$ cat src/rtl/ps2_pkg.sv
// Shared PS/2 scan-code set 2 constants and decoder state encoding.
package ps2_pkg;

  localparam logic [7:0] PS2_PREFIX_EXT   = 8'hE0;
  localparam logic [7:0] PS2_PREFIX_BREAK = 8'hF0;

  // Device responses and the pause sequence lead-in; never key events.
  localparam logic [7:0] PS2_ACK    = 8'hFA;
  localparam logic [7:0] PS2_BAT_OK = 8'hAA;
  localparam logic [7:0] PS2_ECHO   = 8'hEE;
  localparam logic [7:0] PS2_RESEND = 8'hFE;
  localparam logic [7:0] PS2_PAUSE  = 8'hE1;

  typedef enum logic [1:0] {
    ST_IDLE = 2'd0,
    ST_E0   = 2'd1,
    ST_F0   = 2'd2,
    ST_E0F0 = 2'd3
  } ps2_state_t;

  function automatic logic is_non_key(input logic [7:0] b);
    return (b == PS2_ACK) || (b == PS2_BAT_OK) || (b == PS2_ECHO) ||
           (b == PS2_RESEND) || (b == PS2_PAUSE);
  endfunction

endpackage

$ cat src/rtl/ps2_byte_history.sv
// Shift-register history of received bytes (slice 0 newest) with a
// saturating fill count.
module ps2_byte_history #(
  parameter int DEPTH = 4
) (
  input  logic                         CLOCK_50,
  input  logic                         reset,
  input  logic                         clear,
  input  logic                         shift_en,
  input  logic [7:0]                   shift_data,
  output logic [8*DEPTH-1:0]           hist_data,
  output logic [$clog2(DEPTH+1)-1:0]   hist_count
);

  localparam int CW = $clog2(DEPTH + 1);

  // Shift each new byte in at slice 0; clear wins over a same-cycle byte.
  always_ff @(posedge CLOCK_50 or posedge reset) begin
    if (reset) begin
      hist_data  <= '0;
      hist_count <= '0;
    end else if (clear) begin
      hist_data  <= '0;
      hist_count <= '0;
    end else if (shift_en) begin
      hist_data[7:0] <= shift_data;
      for (int i = 1; i < DEPTH; i++)
        hist_data[8*i +: 8] <= hist_data[8*(i-1) +: 8];
      if (hist_count != CW'(DEPTH))
        hist_count <= hist_count + 1'b1;
    end
  end

endmodule

$ cat src/rtl/ps2_key_tracker.sv
// PS/2 set 2 make/break decoder with per-key held state, press/release
// pulses, a decoded event stream and a byte history.
//
// state   | meaning
// --------+--------------------------------------------------
// IDLE    | no prefix pending; next key byte is a plain make
// E0      | extended prefix seen; next key byte is an ext make
// F0      | break prefix seen; next byte is a plain break
// E0F0    | extended break prefix seen; next byte is an ext break
module ps2_key_tracker
  import ps2_pkg::*;
#(
  parameter int                  NUM_KEYS       = 4,
  parameter logic [NUM_KEYS*8-1:0] KEY_CODES    = {8'h23, 8'h1B, 8'h1C, 8'h1D},
  parameter logic [NUM_KEYS-1:0] KEY_EXT        = '0,
  parameter int                  HIST_DEPTH     = 4,
  parameter int                  TIMEOUT_CYCLES = 2500000
) (
  input  logic                            CLOCK_50,
  input  logic                            reset,
  input  logic                            clear,
  input  logic [7:0]                      ps2_data,
  input  logic                            ps2_data_en,
  output logic [NUM_KEYS-1:0]             key_down,
  output logic [NUM_KEYS-1:0]             key_press,
  output logic [NUM_KEYS-1:0]             key_release,
  output logic                            event_valid,
  output logic [7:0]                      event_code,
  output logic                            event_ext,
  output logic                            event_break,
  output logic [8*HIST_DEPTH-1:0]         hist_data,
  output logic [$clog2(HIST_DEPTH+1)-1:0] hist_count
);

  // Prefix timeout runs as a down-counter: loaded on each prefix byte,
  // abandons the prefix when it sits at zero with no byte arriving.
  localparam int              TW       = (TIMEOUT_CYCLES > 1) ? $clog2(TIMEOUT_CYCLES) : 1;
  localparam logic [TW-1:0]   TMR_LOAD = TW'(TIMEOUT_CYCLES - 1);

  ps2_state_t          state, state_nxt;
  logic [TW-1:0]       tmr, tmr_nxt;
  logic                ev_fire, ev_ext_nxt, ev_brk_nxt;
  logic [NUM_KEYS-1:0] key_match;

  // State and timeout counter registers.
  always_ff @(posedge CLOCK_50 or posedge reset) begin
    if (reset) begin
      state <= ST_IDLE;
      tmr   <= '0;
    end else if (clear) begin
      state <= ST_IDLE;
      tmr   <= '0;
    end else begin
      state <= state_nxt;
      tmr   <= tmr_nxt;
    end
  end

  // Next-state decode, event detection and timeout countdown.
  always_comb begin
    state_nxt  = state;
    tmr_nxt    = tmr;
    ev_fire    = 1'b0;
    ev_ext_nxt = 1'b0;
    ev_brk_nxt = 1'b0;
    if (ps2_data_en) begin
      case (state)
        ST_IDLE: begin
          if (ps2_data == PS2_PREFIX_EXT)        state_nxt = ST_E0;
          else if (ps2_data == PS2_PREFIX_BREAK) state_nxt = ST_F0;
          else if (!is_non_key(ps2_data))        ev_fire   = 1'b1;
        end
        ST_E0: begin
          if (ps2_data == PS2_PREFIX_BREAK) state_nxt = ST_E0F0;
          else if (ps2_data != PS2_PREFIX_EXT) begin
            ev_fire    = 1'b1;
            ev_ext_nxt = 1'b1;
            state_nxt  = ST_IDLE;
          end
        end
        ST_F0: begin
          ev_fire    = 1'b1;
          ev_brk_nxt = 1'b1;
          state_nxt  = ST_IDLE;
        end
        default: begin
          ev_fire    = 1'b1;
          ev_ext_nxt = 1'b1;
          ev_brk_nxt = 1'b1;
          state_nxt  = ST_IDLE;
        end
      endcase
      tmr_nxt = (state_nxt == ST_IDLE) ? '0 : TMR_LOAD;
    end else if (state != ST_IDLE) begin
      if (tmr == '0) state_nxt = ST_IDLE;
      else           tmr_nxt   = tmr - 1'b1;
    end else begin
      tmr_nxt = '0;
    end
  end

  // Keys whose code and prefix both match the event being decoded.
  always_comb begin
    key_match = '0;
    for (int i = 0; i < NUM_KEYS; i++)
      key_match[i] = ev_fire && (ps2_data == KEY_CODES[8*i +: 8]) &&
                     (ev_ext_nxt == KEY_EXT[i]);
  end

  // Event stream: valid pulses, code/ext/break hold until the next event.
  always_ff @(posedge CLOCK_50 or posedge reset) begin
    if (reset) begin
      event_valid <= 1'b0;
      event_code  <= '0;
      event_ext   <= 1'b0;
      event_break <= 1'b0;
    end else if (clear) begin
      event_valid <= 1'b0;
      event_code  <= '0;
      event_ext   <= 1'b0;
      event_break <= 1'b0;
    end else begin
      event_valid <= ev_fire;
      if (ev_fire) begin
        event_code  <= ps2_data;
        event_ext   <= ev_ext_nxt;
        event_break <= ev_brk_nxt;
      end
    end
  end

  // Held state per key; edges only on real transitions so typematic is silent.
  always_ff @(posedge CLOCK_50 or posedge reset) begin
    if (reset) begin
      key_down    <= '0;
      key_press   <= '0;
      key_release <= '0;
    end else if (clear) begin
      key_down    <= '0;
      key_press   <= '0;
      key_release <= '0;
    end else begin
      key_press   <= '0;
      key_release <= '0;
      for (int i = 0; i < NUM_KEYS; i++) begin
        if (key_match[i]) begin
          if (ev_brk_nxt) begin
            key_down[i]    <= 1'b0;
            key_release[i] <= key_down[i];
          end else begin
            key_down[i]  <= 1'b1;
            key_press[i] <= !key_down[i];
          end
        end
      end
    end
  end

  ps2_byte_history #(
    .DEPTH(HIST_DEPTH)
  ) u_hist (
    .CLOCK_50  (CLOCK_50),
    .reset     (reset),
    .clear     (clear),
    .shift_en  (ps2_data_en),
    .shift_data(ps2_data),
    .hist_data (hist_data),
    .hist_count(hist_count)
  );

endmodule
$ cat config.mk
export PLATFORM = ihp-sg13g2
export DESIGN_NAME = ps2_key_tracker
export DESIGN_NICKNAME = d
export VERILOG_FILES = /design/src/rtl/ps2_pkg.sv /design/src/rtl/ps2_byte_history.sv /design/src/rtl/ps2_key_tracker.sv
export SDC_FILE = /design/constraint.sdc
export NUM_CORES = 1
export LEC_CHECK = 0
export BUFFER_PORTS_ARGS = -buffer_cell sg13g2_buf_2
export CORE_MARGIN = 20
export CORE_UTILIZATION = 38
export CTS_CLUSTER_SIZE = 8
export DETAILED_ROUTE_END_ITERATION = 12
export GPL_TIMING_DRIVEN = 0
export PLACE_DENSITY = 0.58
export SLEW_MARGIN = 20
export SYNTH_ARGS = -nofsm -noshare
export SYNTH_HDL_FRONTEND = slang
export SYNTH_HIERARCHICAL = 1
export SYNTH_SLANG_ARGS = --single-unit
$ cat constraint.sdc
create_clock -name CLOCK_50 -period 1.8 [get_ports CLOCK_50]
set_clock_uncertainty 0.2 [all_clocks]
set_input_delay 0.36 -clock CLOCK_50 [delete_from_list [all_inputs] [get_ports CLOCK_50]]
set_output_delay 0.36 -clock CLOCK_50 [all_outputs]
set_load 0.01 [all_outputs]
## Yosys cells after proc, flatten, opt, wreduce, memory -nomap -nowiden

Cells that the tools add are included.

| cells by class | value |
|---|---|
| reductions and logical operators | 33 |
| $mul | 0 |
| equality and inequality tests | 16 |
| bitwise operators | 1 |
| order comparisons | 0 |
| divide/modulo/power cells | 0 |
| muxes and demuxes | 62 |
| shift operators | 0 |
| $add $sub $neg | 2 |

Operators with widths:

| kind | count |
|---|---|
| $mux 22 | 5 |
| $mux 32 | 2 |
| $eq 8x8->1 const B | 7 |
| $mux 1 | 35 |
| $eq 8x5->1 const B | 3 |
| $logic_not 22->1 | 1 |
| $sub 22x1->22 const B | 1 |
| $mux 2 | 9 |
| $mux 8 | 2 |
| $reduce_bool 2->1 | 8 |
| $mux 4 | 3 |
| $mux 3 | 3 |
| $eq 8x6->1 const B | 1 |
| $logic_and 1x1->1 | 8 |
| $ne 8x8->1 const B | 1 |
| $reduce_bool 3->1 | 2 |
| $logic_not 1->1 | 4 |
| $logic_not 2->1 | 2 |
| $logic_or 1x1->1 | 4 |
| $ne 4x4->1 const B | 1 |
| $pmux 1 s2 | 2 |
| $pmux 2 s2 | 1 |
| $reduce_and 2->1 | 2 |
| $reduce_or 2->1 | 2 |
| 5 further kinds | 5 |

| word-level totals | value |
|---|---|
| input port bits | 12 |
| bits in read-only memories | 0 |
| memories kept | 0 |
| output and inout bits | 58 |
| bits in latches | 0 |
| logic and storage cells | 128 |
| RAM bits | 0 |
| register bits | 82 |

## Depth between registers and ports, before layout

Gate-level depths: netlist (run 1).

| depth | value |
|---|---|
| depth in word-level cells | 14 |
| mapped depth | 7 |
| gate-level depth less buffers | 5 |

## By module

Netlist (run 1), hierarchy kept.

Modules (own cells, without submodules):

| module | instances | area each (µm²) | cells each | seq. area each (µm²) |
|---|---|---|---|---|
| ps2_key_tracker | 1 | 4,557.7 | 261 | 2,302.5 |
| ps2_byte_history | 1 | 2,845.0 | 153 | 1,714.6 |

## Worst setup path after synthesis (run 1)

No wires, ideal clock.

| path | value |
|---|---|
| path kind | input -> register |
| start | input port ps2_data[5] |
| end | register tmr[18] |
| data required time | 1.476 ns |
| setup slack | 0.369 ns |
| arrival | 1.108 ns |
| path buffers | 0 |
| stages | 5 |
| library setup time | 0.124 ns |
| cells stage by stage | nand3b_1 > nor4_2 > nand3b_1 > a21o_1 > a21oi_1 |

| on the way | value |
|---|---|
| cells in the longest elaborated chain, start to end | 9 |
| elaborated cells between the ends (all ways) | 13 |
| classes of those cells | eq/ne: 3; mux: 9; reduce/logical: 1 |

Ends and longest elaborated chain:

| item | line | text |
|---|---|---|
| start, declared | ps2_key_tracker.sv:22 | `input logic [7:0] ps2_data,` |
| $ne 8x8->1 / $eq 8x8->1 (equally long branches) | ps2_key_tracker.sv:75, ps2_key_tracker.sv:70, ps2_key_tracker.sv:74 |  |
| $mux 2, on equally long branches | ps2_key_tracker.sv:75, ps2_key_tracker.sv:70 |  |
| $mux 2, on equally long branches | ps2_key_tracker.sv:74, ps2_key_tracker.sv:69 |  |
| $pmux 2 s2 (*) | ps2_key_tracker.sv:67 | `case (state)` |
| $mux 2 (*) | ps2_key_tracker.sv:66 | `if (ps2_data_en) begin` |
| $logic_not 2->1 (*) | ps2_key_tracker.sv:93 | `tmr_nxt = (state_nxt == ST_IDLE) ? '0 : TMR_LOAD;` |
| $mux 22 (*) | ps2_key_tracker.sv:93 |  |
| $mux 22 (*) | ps2_key_tracker.sv:66 |  |
| $mux 22 (*) | ps2_key_tracker.sv:50 | `end else if (clear) begin` |
| end signal, assigned | ps2_key_tracker.sv:55 | `tmr <= tmr_nxt;` |
| end, declared | ps2_key_tracker.sv:41 | `logic [TW-1:0] tmr, tmr_nxt;` |

Mark *: on every way between the ends. The rest lies on a longest branch, timed or not. The select of a mux whose other input is x is not followed.
A chain may end at the register's enable or synchronous reset.

## Worst setup path in the final report (run 1)

| path | value |
|---|---|
| start | register state[1] |
| end | register tmr[2] |

| on the way | value |
|---|---|
| cells in the longest elaborated chain, start to end | 8 |
| elaborated cells between the ends (all ways) | 15 |
| classes of those cells | eq/ne: 2; mux: 10; reduce/logical: 3 |

Ends and longest elaborated chain:

| item | line | text |
|---|---|---|
| start, declared | ps2_key_tracker.sv:40 | `ps2_state_t state, state_nxt;` |
| start signal, assigned | ps2_key_tracker.sv:54 | `state <= state_nxt;` |
| $mux 2, on equally long branches | ps2_key_tracker.sv:75, ps2_key_tracker.sv:70 |  |
| $mux 2, on equally long branches | ps2_key_tracker.sv:74, ps2_key_tracker.sv:69 |  |
| $pmux 2 s2 | ps2_key_tracker.sv:67 |  |
| $mux 2 | ps2_key_tracker.sv:66 |  |
| $logic_not 2->1 | ps2_key_tracker.sv:93 |  |
| $mux 22 | ps2_key_tracker.sv:93 |  |
| $mux 22 | ps2_key_tracker.sv:66 |  |
| $mux 22 | ps2_key_tracker.sv:50 |  |

Several ways; a longest one is shown, not always the timed one. The select of a mux whose other input is x is not followed.

==> results.py, run 1 <==
metrics = {
    "floorplan": {
        "n_tap_cell": 0,
        "initial_core_util": 0.391,
        "core_mm2": 0.0189,
        "die_w_um": 180,
        "die_h_um": 180,
        "rows": 36,
        "top_level_ports": 70,
        "dieArea_mm2": 0.0322,
    },
    "layout": {
        "final_cells": 552,
        "drive_above_1_share": 0.210,
        "syn2layout_area_growth_pct": 23.3,
        "regArea_mm2": 0.00402,
        "final_cell_mix": "82 x dfrbpq_1, 76 x buf_2, 54 x a21oi_1",
        "multi_input_area_mm2": 0.00301,
        "final_common_cell": "dfrbpq_1",
        "design_area_mm2": 0.00913,
        "nets": 552,
        "antenna_cells": 0,
        "fillerInstances": 1117,
    },
    "clock_tree": {
        "cts_buffer_depth": 2,
        "ctsHoldBuffers": 0,
        "cts_made_buffers": 17,
        "htreeDepth": 4,
        "clock-root-buffer": "buf_8",
        "path_clk_slew_ns": 0.03,
        "clock_sinks": 82,
        "clkLatencyLatePin_ns": 0.30,
        "cts_tree": "done",
        "ctsResizeCount": 0,
        "cts_setup_buffers": 0,
    },
    "sta": {
        "fin_crit_ns": 1.66,
        "rsz0062_at_grt": "no",
        "setup_violations": 0,
        "drv_slew": 0,
        "hold_ws_ns": 0.0611,
        "worst_pin_slew_ns": 0.300,
        "drv_fanout": 1,
        "fmax_mhz": 603,
        "slew_headroom": 0.880,
        "setup_ws_ns": 0.143,
        "period_share": 0.921,
        "finalHoldViolations": 0,
    },
    "setup_path": {
        "path_max_fanout": 8,
        "crit_path_end_kind": "flop",
        "critical_path_required_ns": 1.77,
        "worst_ep_arrival_time_ns": 1.63,
        "cp-start-kind": "flop",
        "worstSetupPathType": "reg2reg",
        "rrSetupSlack_ns": 0.14,
    },
    "logic_synthesis": {
        "synth.avg_cell_area_um2": 17.9,
        "synth_area_leader_cell": "dfrbpq_1",
        "synth-seq-cells": 82,
        "synthCells": 414,
        "netlist.area_leader.share": 0.543,
        "synth_seq_area_share": 0.543,
        "ys_warn_count": 4,
        "synth_area_mm2": 0.00740,
        "synth.net_count": 426,
        "ys.flop_type": "dfrbpq_1",
        "synth_cell_types": 33,
        "synthTopCellsByArea": "dfrbpq_1 54%, a21oi_1 6.6%, nand2b_1 4.7%",
    },
    "placement": {
        "place.port_buffers": 69,
        "post_dp_cell_area_mm2": 0.00829,
        "dpl.hpwl_um": 11700,
        "pre_cts_ws_ns": -0.119,
        "place_congestion": 0.533,
        "placedCellCount": 519,
    },
    "detailed_routing": {
        "drt_iter0_drc": 124,
        "num_vias": 3346,
        "viasPerCell": 6.06,
        "metal2_length_um": 8400,
        "drc": 0,
        "dr.pass1.iters": 4,
        "routed_wl_um": 15300,
        "wl_per_cell_um": 27.7,
        "wl_metal4_um": 146,
        "wl_metal3_um": 6730,
        "final_antenna_net_count": 0,
    },
    "global_routing": {
        "grt_max_degree": 17,
        "grt_pass1_wl_um": 23700,
        "grtUsagemetal3": 0.103,
        "grt_overflow": 0,
        "grt_use_metal4": 0,
        "antenna_found_initial": 0,
        "use_metal2": 0.169,
        "gr-max-usage-layer": "Metal2",
        "grtUsageTotal": 0.0663,
        "grt_pass1_vias": 3469,
    },
    "outcome": {
        "violations": "fanout limit",
        "status": "finished with violations",
    },
    "power": {
        "peakVddDrop_uv": 6820,
        "p_leak_nw": 669,
        "power_density_mw_per_mm2": 517,
        "power.total_mw": 4.72,
    },
    "job": {
        "max-cap-violations": 0,
    },
    "worst_hold_path": {
        "min_path_type": "in2reg",
    },
}
-- registers in the layout, summed over array words and instances (netlist names) --
register / count
u_hist/hist_count: 3
event_break: 1
key_release: 4
tmr: 22
event_code: 8
state: 2
key_press: 4
event_ext: 1
key_down: 4
u_hist/hist_data: 32
event_valid: 1
-- worst paths after layout --
| check | startpoint | to | cells past startpoint |
|---|---|---|---|
| max | state[1]$_DFFE_PP0P_ | tmr[2]$_DFFE_PP0P_ | 6 |
| min | ps2_data[5] | u_hist/hist_data[5]$_DFFE_PP0P_ | 3 |
| max reg2reg | state[1]$_DFFE_PP0P_ | tmr[2]$_DFFE_PP0P_ | 6 |
| min reg2reg | key_down[3]$_DFFE_PP0P_ | key_press[3]$_DFF_PP0_ | 1 |
| max in group asynchronous | reset | key_press[0]$_DFF_PP0_ | 6 |
| min in group asynchronous | reset | u_hist/hist_data[30]$_DFFE_PP0P_ | 3 |
-- cell type report --
class,count,area share
flip-flops and latches,82,0.440
multi-input cells,299,0.330
repair buffers,107,0.0988
clock buffers,17,0.0821
plain buffers,22,0.0342
clock inverters,14,0.00835
inverters,11,0.00656
-- metrics by stage --
step                      setup TNS (ns)   util
after floorplan                        0      -
after global placement             -9.57  0.424
after detailed placement           -2.36  0.438
after CTS                              0  0.481
after global routing                   0  0.482
final                                  0  0.482
-- report_power, final --
group | internal, mW | total (mW) | switching (mW)
logic | 0.101 | 0.226 | 0.126
clock network | 1.35 | 1.97 | 0.613
registers | 2.51 | 2.53 | 0.0178
total | 3.96 | 4.72 | 0.756
-- synthesized netlist by cell type (8+ instances only) --
cell type   n
nand2b_1   38
and2_1      8
nor3_1     11
nand2_1    39
nor2_1     22
nor2b_1    23
nand3b_1    8
a21oi_1    54
nand3_1     8
o21ai_1    20
dfrbpq_1   82
inv_1      11
mux2_1     12
-- worst max-delay path, cell delays in order (launching register included) --
cell and delay [ns]:
dfrbpq_1 0.23, nand3b_1 0.24, nor4_2 0.27, nand3b_1 0.21, buf_4 0.13, buf_1 0.16
a21oi_1 0.09
-- per-layer routing --
metal,vias up,part of all wire
Metal1,1761,-
Metal2,1548,0.55
Metal3,37,0.44
Metal4,0,0.0096
Metal5,-,0
-- cells by family (layout without fill, tap and decap cells) --
group                     count (synthesis)  after routing  synth area share
and+or+nand+nor                         196            196             0.256
AOI/OAI and AO/OA                        84             84             0.108
DFF                                      82             82             0.543
buffers and inverters                    33            171            0.0502
xor gates and xnor gates                  7              7            0.0137
muxes                                    12             12            0.0294
Power figures use the tool's default switching activity.
==> inputs of run 2 (changes only) <==
--- a/config.mk
+++ b/config.mk
@@ -6,12 +6,15 @@
 export NUM_CORES = 1
 export LEC_CHECK = 0
 export BUFFER_PORTS_ARGS = -buffer_cell sg13g2_buf_2
+export CAP_MARGIN = 20
+export CELL_PAD_IN_SITES_DETAIL_PLACEMENT = 1
+export CELL_PAD_IN_SITES_GLOBAL_PLACEMENT = 1
 export CORE_MARGIN = 20
-export CORE_UTILIZATION = 38
+export CORE_UTILIZATION = 35
 export CTS_CLUSTER_SIZE = 8
 export DETAILED_ROUTE_END_ITERATION = 12
 export GPL_TIMING_DRIVEN = 0
-export PLACE_DENSITY = 0.58
+export PLACE_DENSITY = 0.65
 export SLEW_MARGIN = 20
 export SYNTH_ARGS = -nofsm -noshare
 export SYNTH_HDL_FRONTEND = slang
==> results.py, run 2 (synthesis gave the netlist of run 1 again) <==
metrics = {
    "placement": {
        "place.port_buffers": 69,
        "dpl.hpwl_um": 12700,
        "post_dp_cell_area_mm2": 0.00828,
        "pre_cts_ws_ns": -0.201,
        "place_congestion": 0.524,
    },
    "sta": {
        "drv_fanout": 1,
        "fmax_mhz": 612,
        "rsz0062_at_grt": "no",
        "fin_crit_ns": 1.63,
        "drv_slew": 0,
        "fin_tns_setup_ns": 0,
        "setup_ws_ns": 0.166,
        "setup_violations": 0,
        "slew_headroom": 0.891,
        "hold_ws_ns": 0.0822,
        "worst_pin_slew_ns": 0.274,
        "period_share": 0.908,
        "finalHoldViolations": 0,
    },
    "power": {
        "power.total_mw": 4.72,
        "power_density_mw_per_mm2": 517,
        "p_leak_nw": 710,
        "peakVddDrop_uv": 4270,
    },
    "floorplan": {
        "core_mm2": 0.0203,
        "die_h_um": 185,
        "top_level_ports": 70,
        "rows": 37,
        "initial_core_util": 0.365,
        "die_w_um": 185,
        "n_tap_cell": 0,
        "dieArea_mm2": 0.0344,
    },
    "job": {
        "max-cap-violations": 0,
    },
    "global_routing": {
        "grt_pass1_vias": 3697,
        "grtUsageTotal": 0.0675,
        "grt_max_degree": 17,
        "antenna_found_initial": 0,
        "grt_pass1_wl_um": 26000,
        "grt_overflow": 0,
    },
    "layout": {
        "syn2layout_area_growth_pct": 23.4,
        "top_regs": "u_hist/hist_data (32), tmr (22), event_code (8)",
        "final_cell_mix": "82 x dfrbpq_1, 76 x buf_2, 54 x a21oi_1",
        "multi_input_area_mm2": 0.00301,
        "antenna_cells": 0,
        "largest_reg_flops": 32,
        "regArea_mm2": 0.00402,
        "drive_above_1_share": 0.212,
        "fillerInstances": 1361,
        "final_common_cell": "dfrbpq_1",
        "nets": 552,
        "largest_register": "u_hist/hist_data",
        "design_area_mm2": 0.00914,
    },
    "setup_path": {
        "worstSetupPathType": "reg2reg",
        "cp-start-kind": "flop",
        "critical_path_required_ns": 1.77,
        "worst_ep_arrival_time_ns": 1.60,
        "crit_path_end_kind": "flop",
        "path_max_fanout": 8,
    },
    "clock_tree": {
        "htreeDepth": 4,
        "cts_buffer_depth": 2,
        "cts_made_buffers": 17,
        "clock-root-buffer": "buf_8",
        "clock_sinks": 82,
        "path_clk_slew_ns": 0.03,
        "clkLatencyLatePin_ns": 0.29,
        "cts_tree": "done",
    },
    "detailed_routing": {
        "drc": 0,
        "routed_wl_um": 16500,
        "dr.pass1.iters": 4,
        "viasPerCell": 6.05,
        "wl_per_cell_um": 29.9,
        "drt_iter0_drc": 126,
        "final_antenna_net_count": 0,
        "num_vias": 3341,
    },
    "worst_hold_path": {
        "min_path_type": "in2reg",
    },
    "outcome": {
        "violations": "fanout limit",
        "status": "finished with violations",
    },
}
run 2: changes by cell type in the layout (fill, tap and decap cells not counted):
cell / previous run / this run
buf_4: 5 / 6
buf_1: 43 / 42
run 2: path summary, 6_finish.rpt:
| path | startpoint | end | slack (ns) | depth (start not counted) |
|---|---|---|---|---|
| max | tmr[0]$_DFFE_PP0P_ | tmr[14]$_DFFE_PP0P_ | 0.17 | 8 |
| min | ps2_data[5] | u_hist/hist_data[5]$_DFFE_PP0P_ | 0.08 | 3 |
| max reg2reg | tmr[0]$_DFFE_PP0P_ | tmr[14]$_DFFE_PP0P_ | 0.17 | 8 |
| min reg2reg | key_down[2]$_DFFE_PP0P_ | key_press[2]$_DFF_PP0_ | 0.09 | 1 |
| max in group asynchronous | reset | u_hist/hist_data[12]$_DFFE_PP0P_ | 0.52 | 5 |
| min in group asynchronous | reset | state[0]$_DFFE_PP0P_ | 0.24 | 3 |
run 2: area by class of cell:
cell class                 instances  share of cell area
clock inverter                    14             0.00834
inverter                          11             0.00655
clock buffer                      17              0.0820
sequential                        82               0.440
buffer                            22              0.0342
timing repair buffer             107              0.0995
multi-input combinational        299               0.330
run 2: power by group:
part / switching (mW) / total, mW / internal [mW]
clock: 0.616 / 1.97 / 1.35
sequential: 0.0174 / 2.53 / 2.51
combinational: 0.130 / 0.231 / 0.101
run 2: metrics by stage:
step                      instances  utilization
after CTS                       549        0.449
after global placement          483        0.396
final                           552        0.451
after floorplan                 414            -
after global routing            552        0.451
after detailed placement        518        0.409
run 2: routing by layer:
metal | part of all wire | up-vias | wire, um | track usage
Metal5 | 0 | - | 0 | 0
Metal4 | 0.0081 | 0 | 134 | 0
Metal3 | 0.44 | 34 | 7260 | 0.106
Metal2 | 0.55 | 1547 | 9120 | 0.171
Metal1 | - | 1760 | - | -
run 2: critical path: stages (launching register included):
cell and delay [ns]:
dfrbpq_1 0.21, or4_1 0.22, buf_4 0.10, or3_1 0.15
buf_4 0.08, buf_1 0.14, a21o_1 0.19, or3_1 0.15
a21oi_1 0.07
run 2: timing repair:
item / 4_1_cts / 5_1_grt
resized for setup: 0 / 0
setup endpoints to repair: 0 / 8
setup buffers: 0 / 3
hold buffers: 0 / 0
==> inputs of run 3 (changes only) <==
--- a/config.mk
+++ b/config.mk
@@ -14,6 +14,7 @@
 export CTS_CLUSTER_SIZE = 8
 export DETAILED_ROUTE_END_ITERATION = 12
 export GPL_TIMING_DRIVEN = 0
+export MAX_ROUTING_LAYER = Metal4
 export PLACE_DENSITY = 0.65
 export SLEW_MARGIN = 20
 export SYNTH_ARGS = -nofsm -noshare
==> results.py, run 3 (synthesis gave the netlist of run 1 again) <==
metrics = {
    "placement": {
        "pre_cts_ws_ns": -0.201,
        "place_congestion": 0.652,
        "dpl.hpwl_um": 12700,
        "post_dp_cell_area_mm2": 0.00828,
        "place.port_buffers": 69,
    },
    "setup_path": {
        "cp_slowest_stage_delay_ns": 0.22,
        "cp_num_buf_inv": 3,
        "critical-path-slowest-cell": "or4_1",
        "worst_ep_arrival_time_ns": 1.61,
        "crit_path_end_kind": "flop",
        "critical_path_required_ns": 1.77,
        "crit_chain": "or4_1 -> buf_4 -> or3_1 -> buf_4 -> buf_1 -> a21o_1 -> or3_1 -> a21oi_1",
        "path_max_fanout": 8,
        "cp-start-kind": "flop",
        "path_delay_family": "simple AND/OR/NAND/NOR gates",
        "worstSetupPathType": "reg2reg",
    },
    "layout": {
        "nets": 552,
        "final_cell_mix": "82 x dfrbpq_1, 76 x buf_2, 54 x a21oi_1",
        "final_common_cell": "dfrbpq_1",
        "top_regs": "u_hist/hist_data (32), tmr (22), event_code (8)",
        "drive_above_1_share": 0.212,
        "antenna_cells": 0,
        "largest_register": "u_hist/hist_data",
        "syn2layout_area_growth_pct": 23.4,
        "largest_reg_flops": 32,
        "design_area_mm2": 0.00914,
    },
    "power": {
        "power_density_mw_per_mm2": 517,
        "intPower_mw": 3.96,
        "power_frac_comb": 0.049,
        "p_leak_nw": 710,
        "peakVddDrop_uv": 4270,
        "p_clk_frac": 0.417,
        "power.total_mw": 4.73,
        "pwr-share-seq": 0.534,
        "p_sw_frac": 0.162,
        "p_sw_mw": 0.766,
    },
    "clock_tree": {
        "clock-root-buffer": "buf_8",
        "clkLatencyLatePin_ns": 0.29,
        "cts_made_buffers": 17,
        "htreeDepth": 4,
        "cts_setup_buffers": 0,
        "clock_sinks": 82,
        "cts_buffer_depth": 2,
        "cts_tree": "done",
        "ctsHoldBuffers": 0,
        "ctsResizeCount": 0,
        "path_clk_slew_ns": 0.03,
    },
    "floorplan": {
        "initial_core_util": 0.365,
        "die_h_um": 185,
        "n_tap_cell": 0,
        "core_mm2": 0.0203,
        "top_level_ports": 70,
        "dieArea_mm2": 0.0344,
        "rows": 37,
        "die_w_um": 185,
    },
    "global_routing": {
        "grt_overflow": 0,
        "gr-max-usage-layer": "Metal2",
        "grtUsagemetal3": 0.107,
        "grtUsageTotal": 0.0934,
        "grt_max_degree": 17,
        "grt_use_metal4": 0,
        "use_metal2": 0.170,
        "antenna_found_initial": 0,
        "grt_pass1_wl_um": 26000,
        "grt_pass1_vias": 3744,
    },
    "detailed_routing": {
        "wl_per_cell_um": 30.0,
        "viasPerCell": 6.10,
        "drc": 0,
        "drt_iter0_drc": 113,
        "dr.pass1.iters": 4,
        "num_vias": 3366,
        "final_antenna_net_count": 0,
        "routed_wl_um": 16600,
    },
    "sta": {
        "setup_violations": 0,
        "rsz0062_at_grt": "no",
        "fin_crit_ns": 1.64,
        "setup_ws_ns": 0.159,
        "drv_slew": 0,
        "worst_pin_slew_ns": 0.266,
        "slew_headroom": 0.894,
        "drv_fanout": 1,
        "period_share": 0.911,
        "hold_ws_ns": 0.0804,
        "fmax_mhz": 610,
        "finalHoldViolations": 0,
    },
    "worst_hold_path": {
        "min_path_type": "in2reg",
    },
    "outcome": {
        "violations": "fanout limit",
        "status": "finished with violations",
    },
    "job": {
        "max-cap-violations": 0,
    },
}
run 3: cell counts in the layout (fill, tap and decap cells not counted):
No cell type changed its count.
run 3: worst register-to-register path: cells and delay by family (launching register included):
family                 cells  stage delay (ns)
and+or+nand+nor            3             0.52
buffers and inverters      3             0.33
DFF                        1             0.21
AOI/OAI and AO/OA          2             0.26
run 3: area by class of cell:
| class | count | area, um2 |
|---|---|---|
| Multi-Input combinational cell | 299 | 3010 |
| Clock buffer | 17 | 749 |
| Timing Repair Buffer | 107 | 909 |
| Sequential cell | 82 | 4020 |
| Inverter | 11 | 59.9 |
| Clock inverter | 14 | 76.2 |
| Fill cell | 1361 | 11100 |
| Buffer | 22 | 312 |
run 3: worst paths after layout:
kind / slack (ns) / to / cells past startpoint / startpoint
setup / recovery: 0.16 / tmr[14]$_DFFE_PP0P_ / 8 / tmr[0]$_DFFE_PP0P_
hold / removal: 0.08 / u_hist/hist_data[5]$_DFFE_PP0P_ / 3 / ps2_data[5]
setup reg to reg: 0.16 / tmr[14]$_DFFE_PP0P_ / 8 / tmr[0]$_DFFE_PP0P_
hold reg to reg: 0.09 / key_press[2]$_DFF_PP0_ / 1 / key_down[2]$_DFFE_PP0P_
max in group asynchronous: 0.52 / u_hist/hist_data[12]$_DFFE_PP0P_ / 5 / reset
min in group asynchronous: 0.24 / state[0]$_DFFE_PP0P_ / 3 / reset
run 3: layer usage:
metal	wire (um)	vias up
Metal1	-	1758
Metal2	9170	1578
Metal3	7300	30
Metal4	114	0
Metal5	0	-
run 3: power groups by stage:
| stage | clock (mW) | combinational (mW) | sequential (mW) |
|---|---|---|---|
| 6_report | 1.97 | 0.231 | 2.53 |
| 4_1_cts | 2.01 | 0.235 | 2.53 |
| 3_5_place_dp | 0 | 0.233 | 2.55 |
| 3_3_place_gp | 0 | 0.212 | 2.55 |
| 5_1_grt | 2.08 | 0.255 | 2.53 |
| 2_1_floorplan | 0 | 0.125 | 2.55 |
run 3: through the flow:
stage / cells / util / TNS [ns]
6_report: 552 / 0.451 / 0
5_1_grt: 552 / 0.451 / 0
4_1_cts: 549 / 0.449 / 0
3_5_place_dp: 518 / 0.409 / -4.20
3_3_place_gp: 483 / 0.396 / -10.01
2_1_floorplan: 414 / - / 0
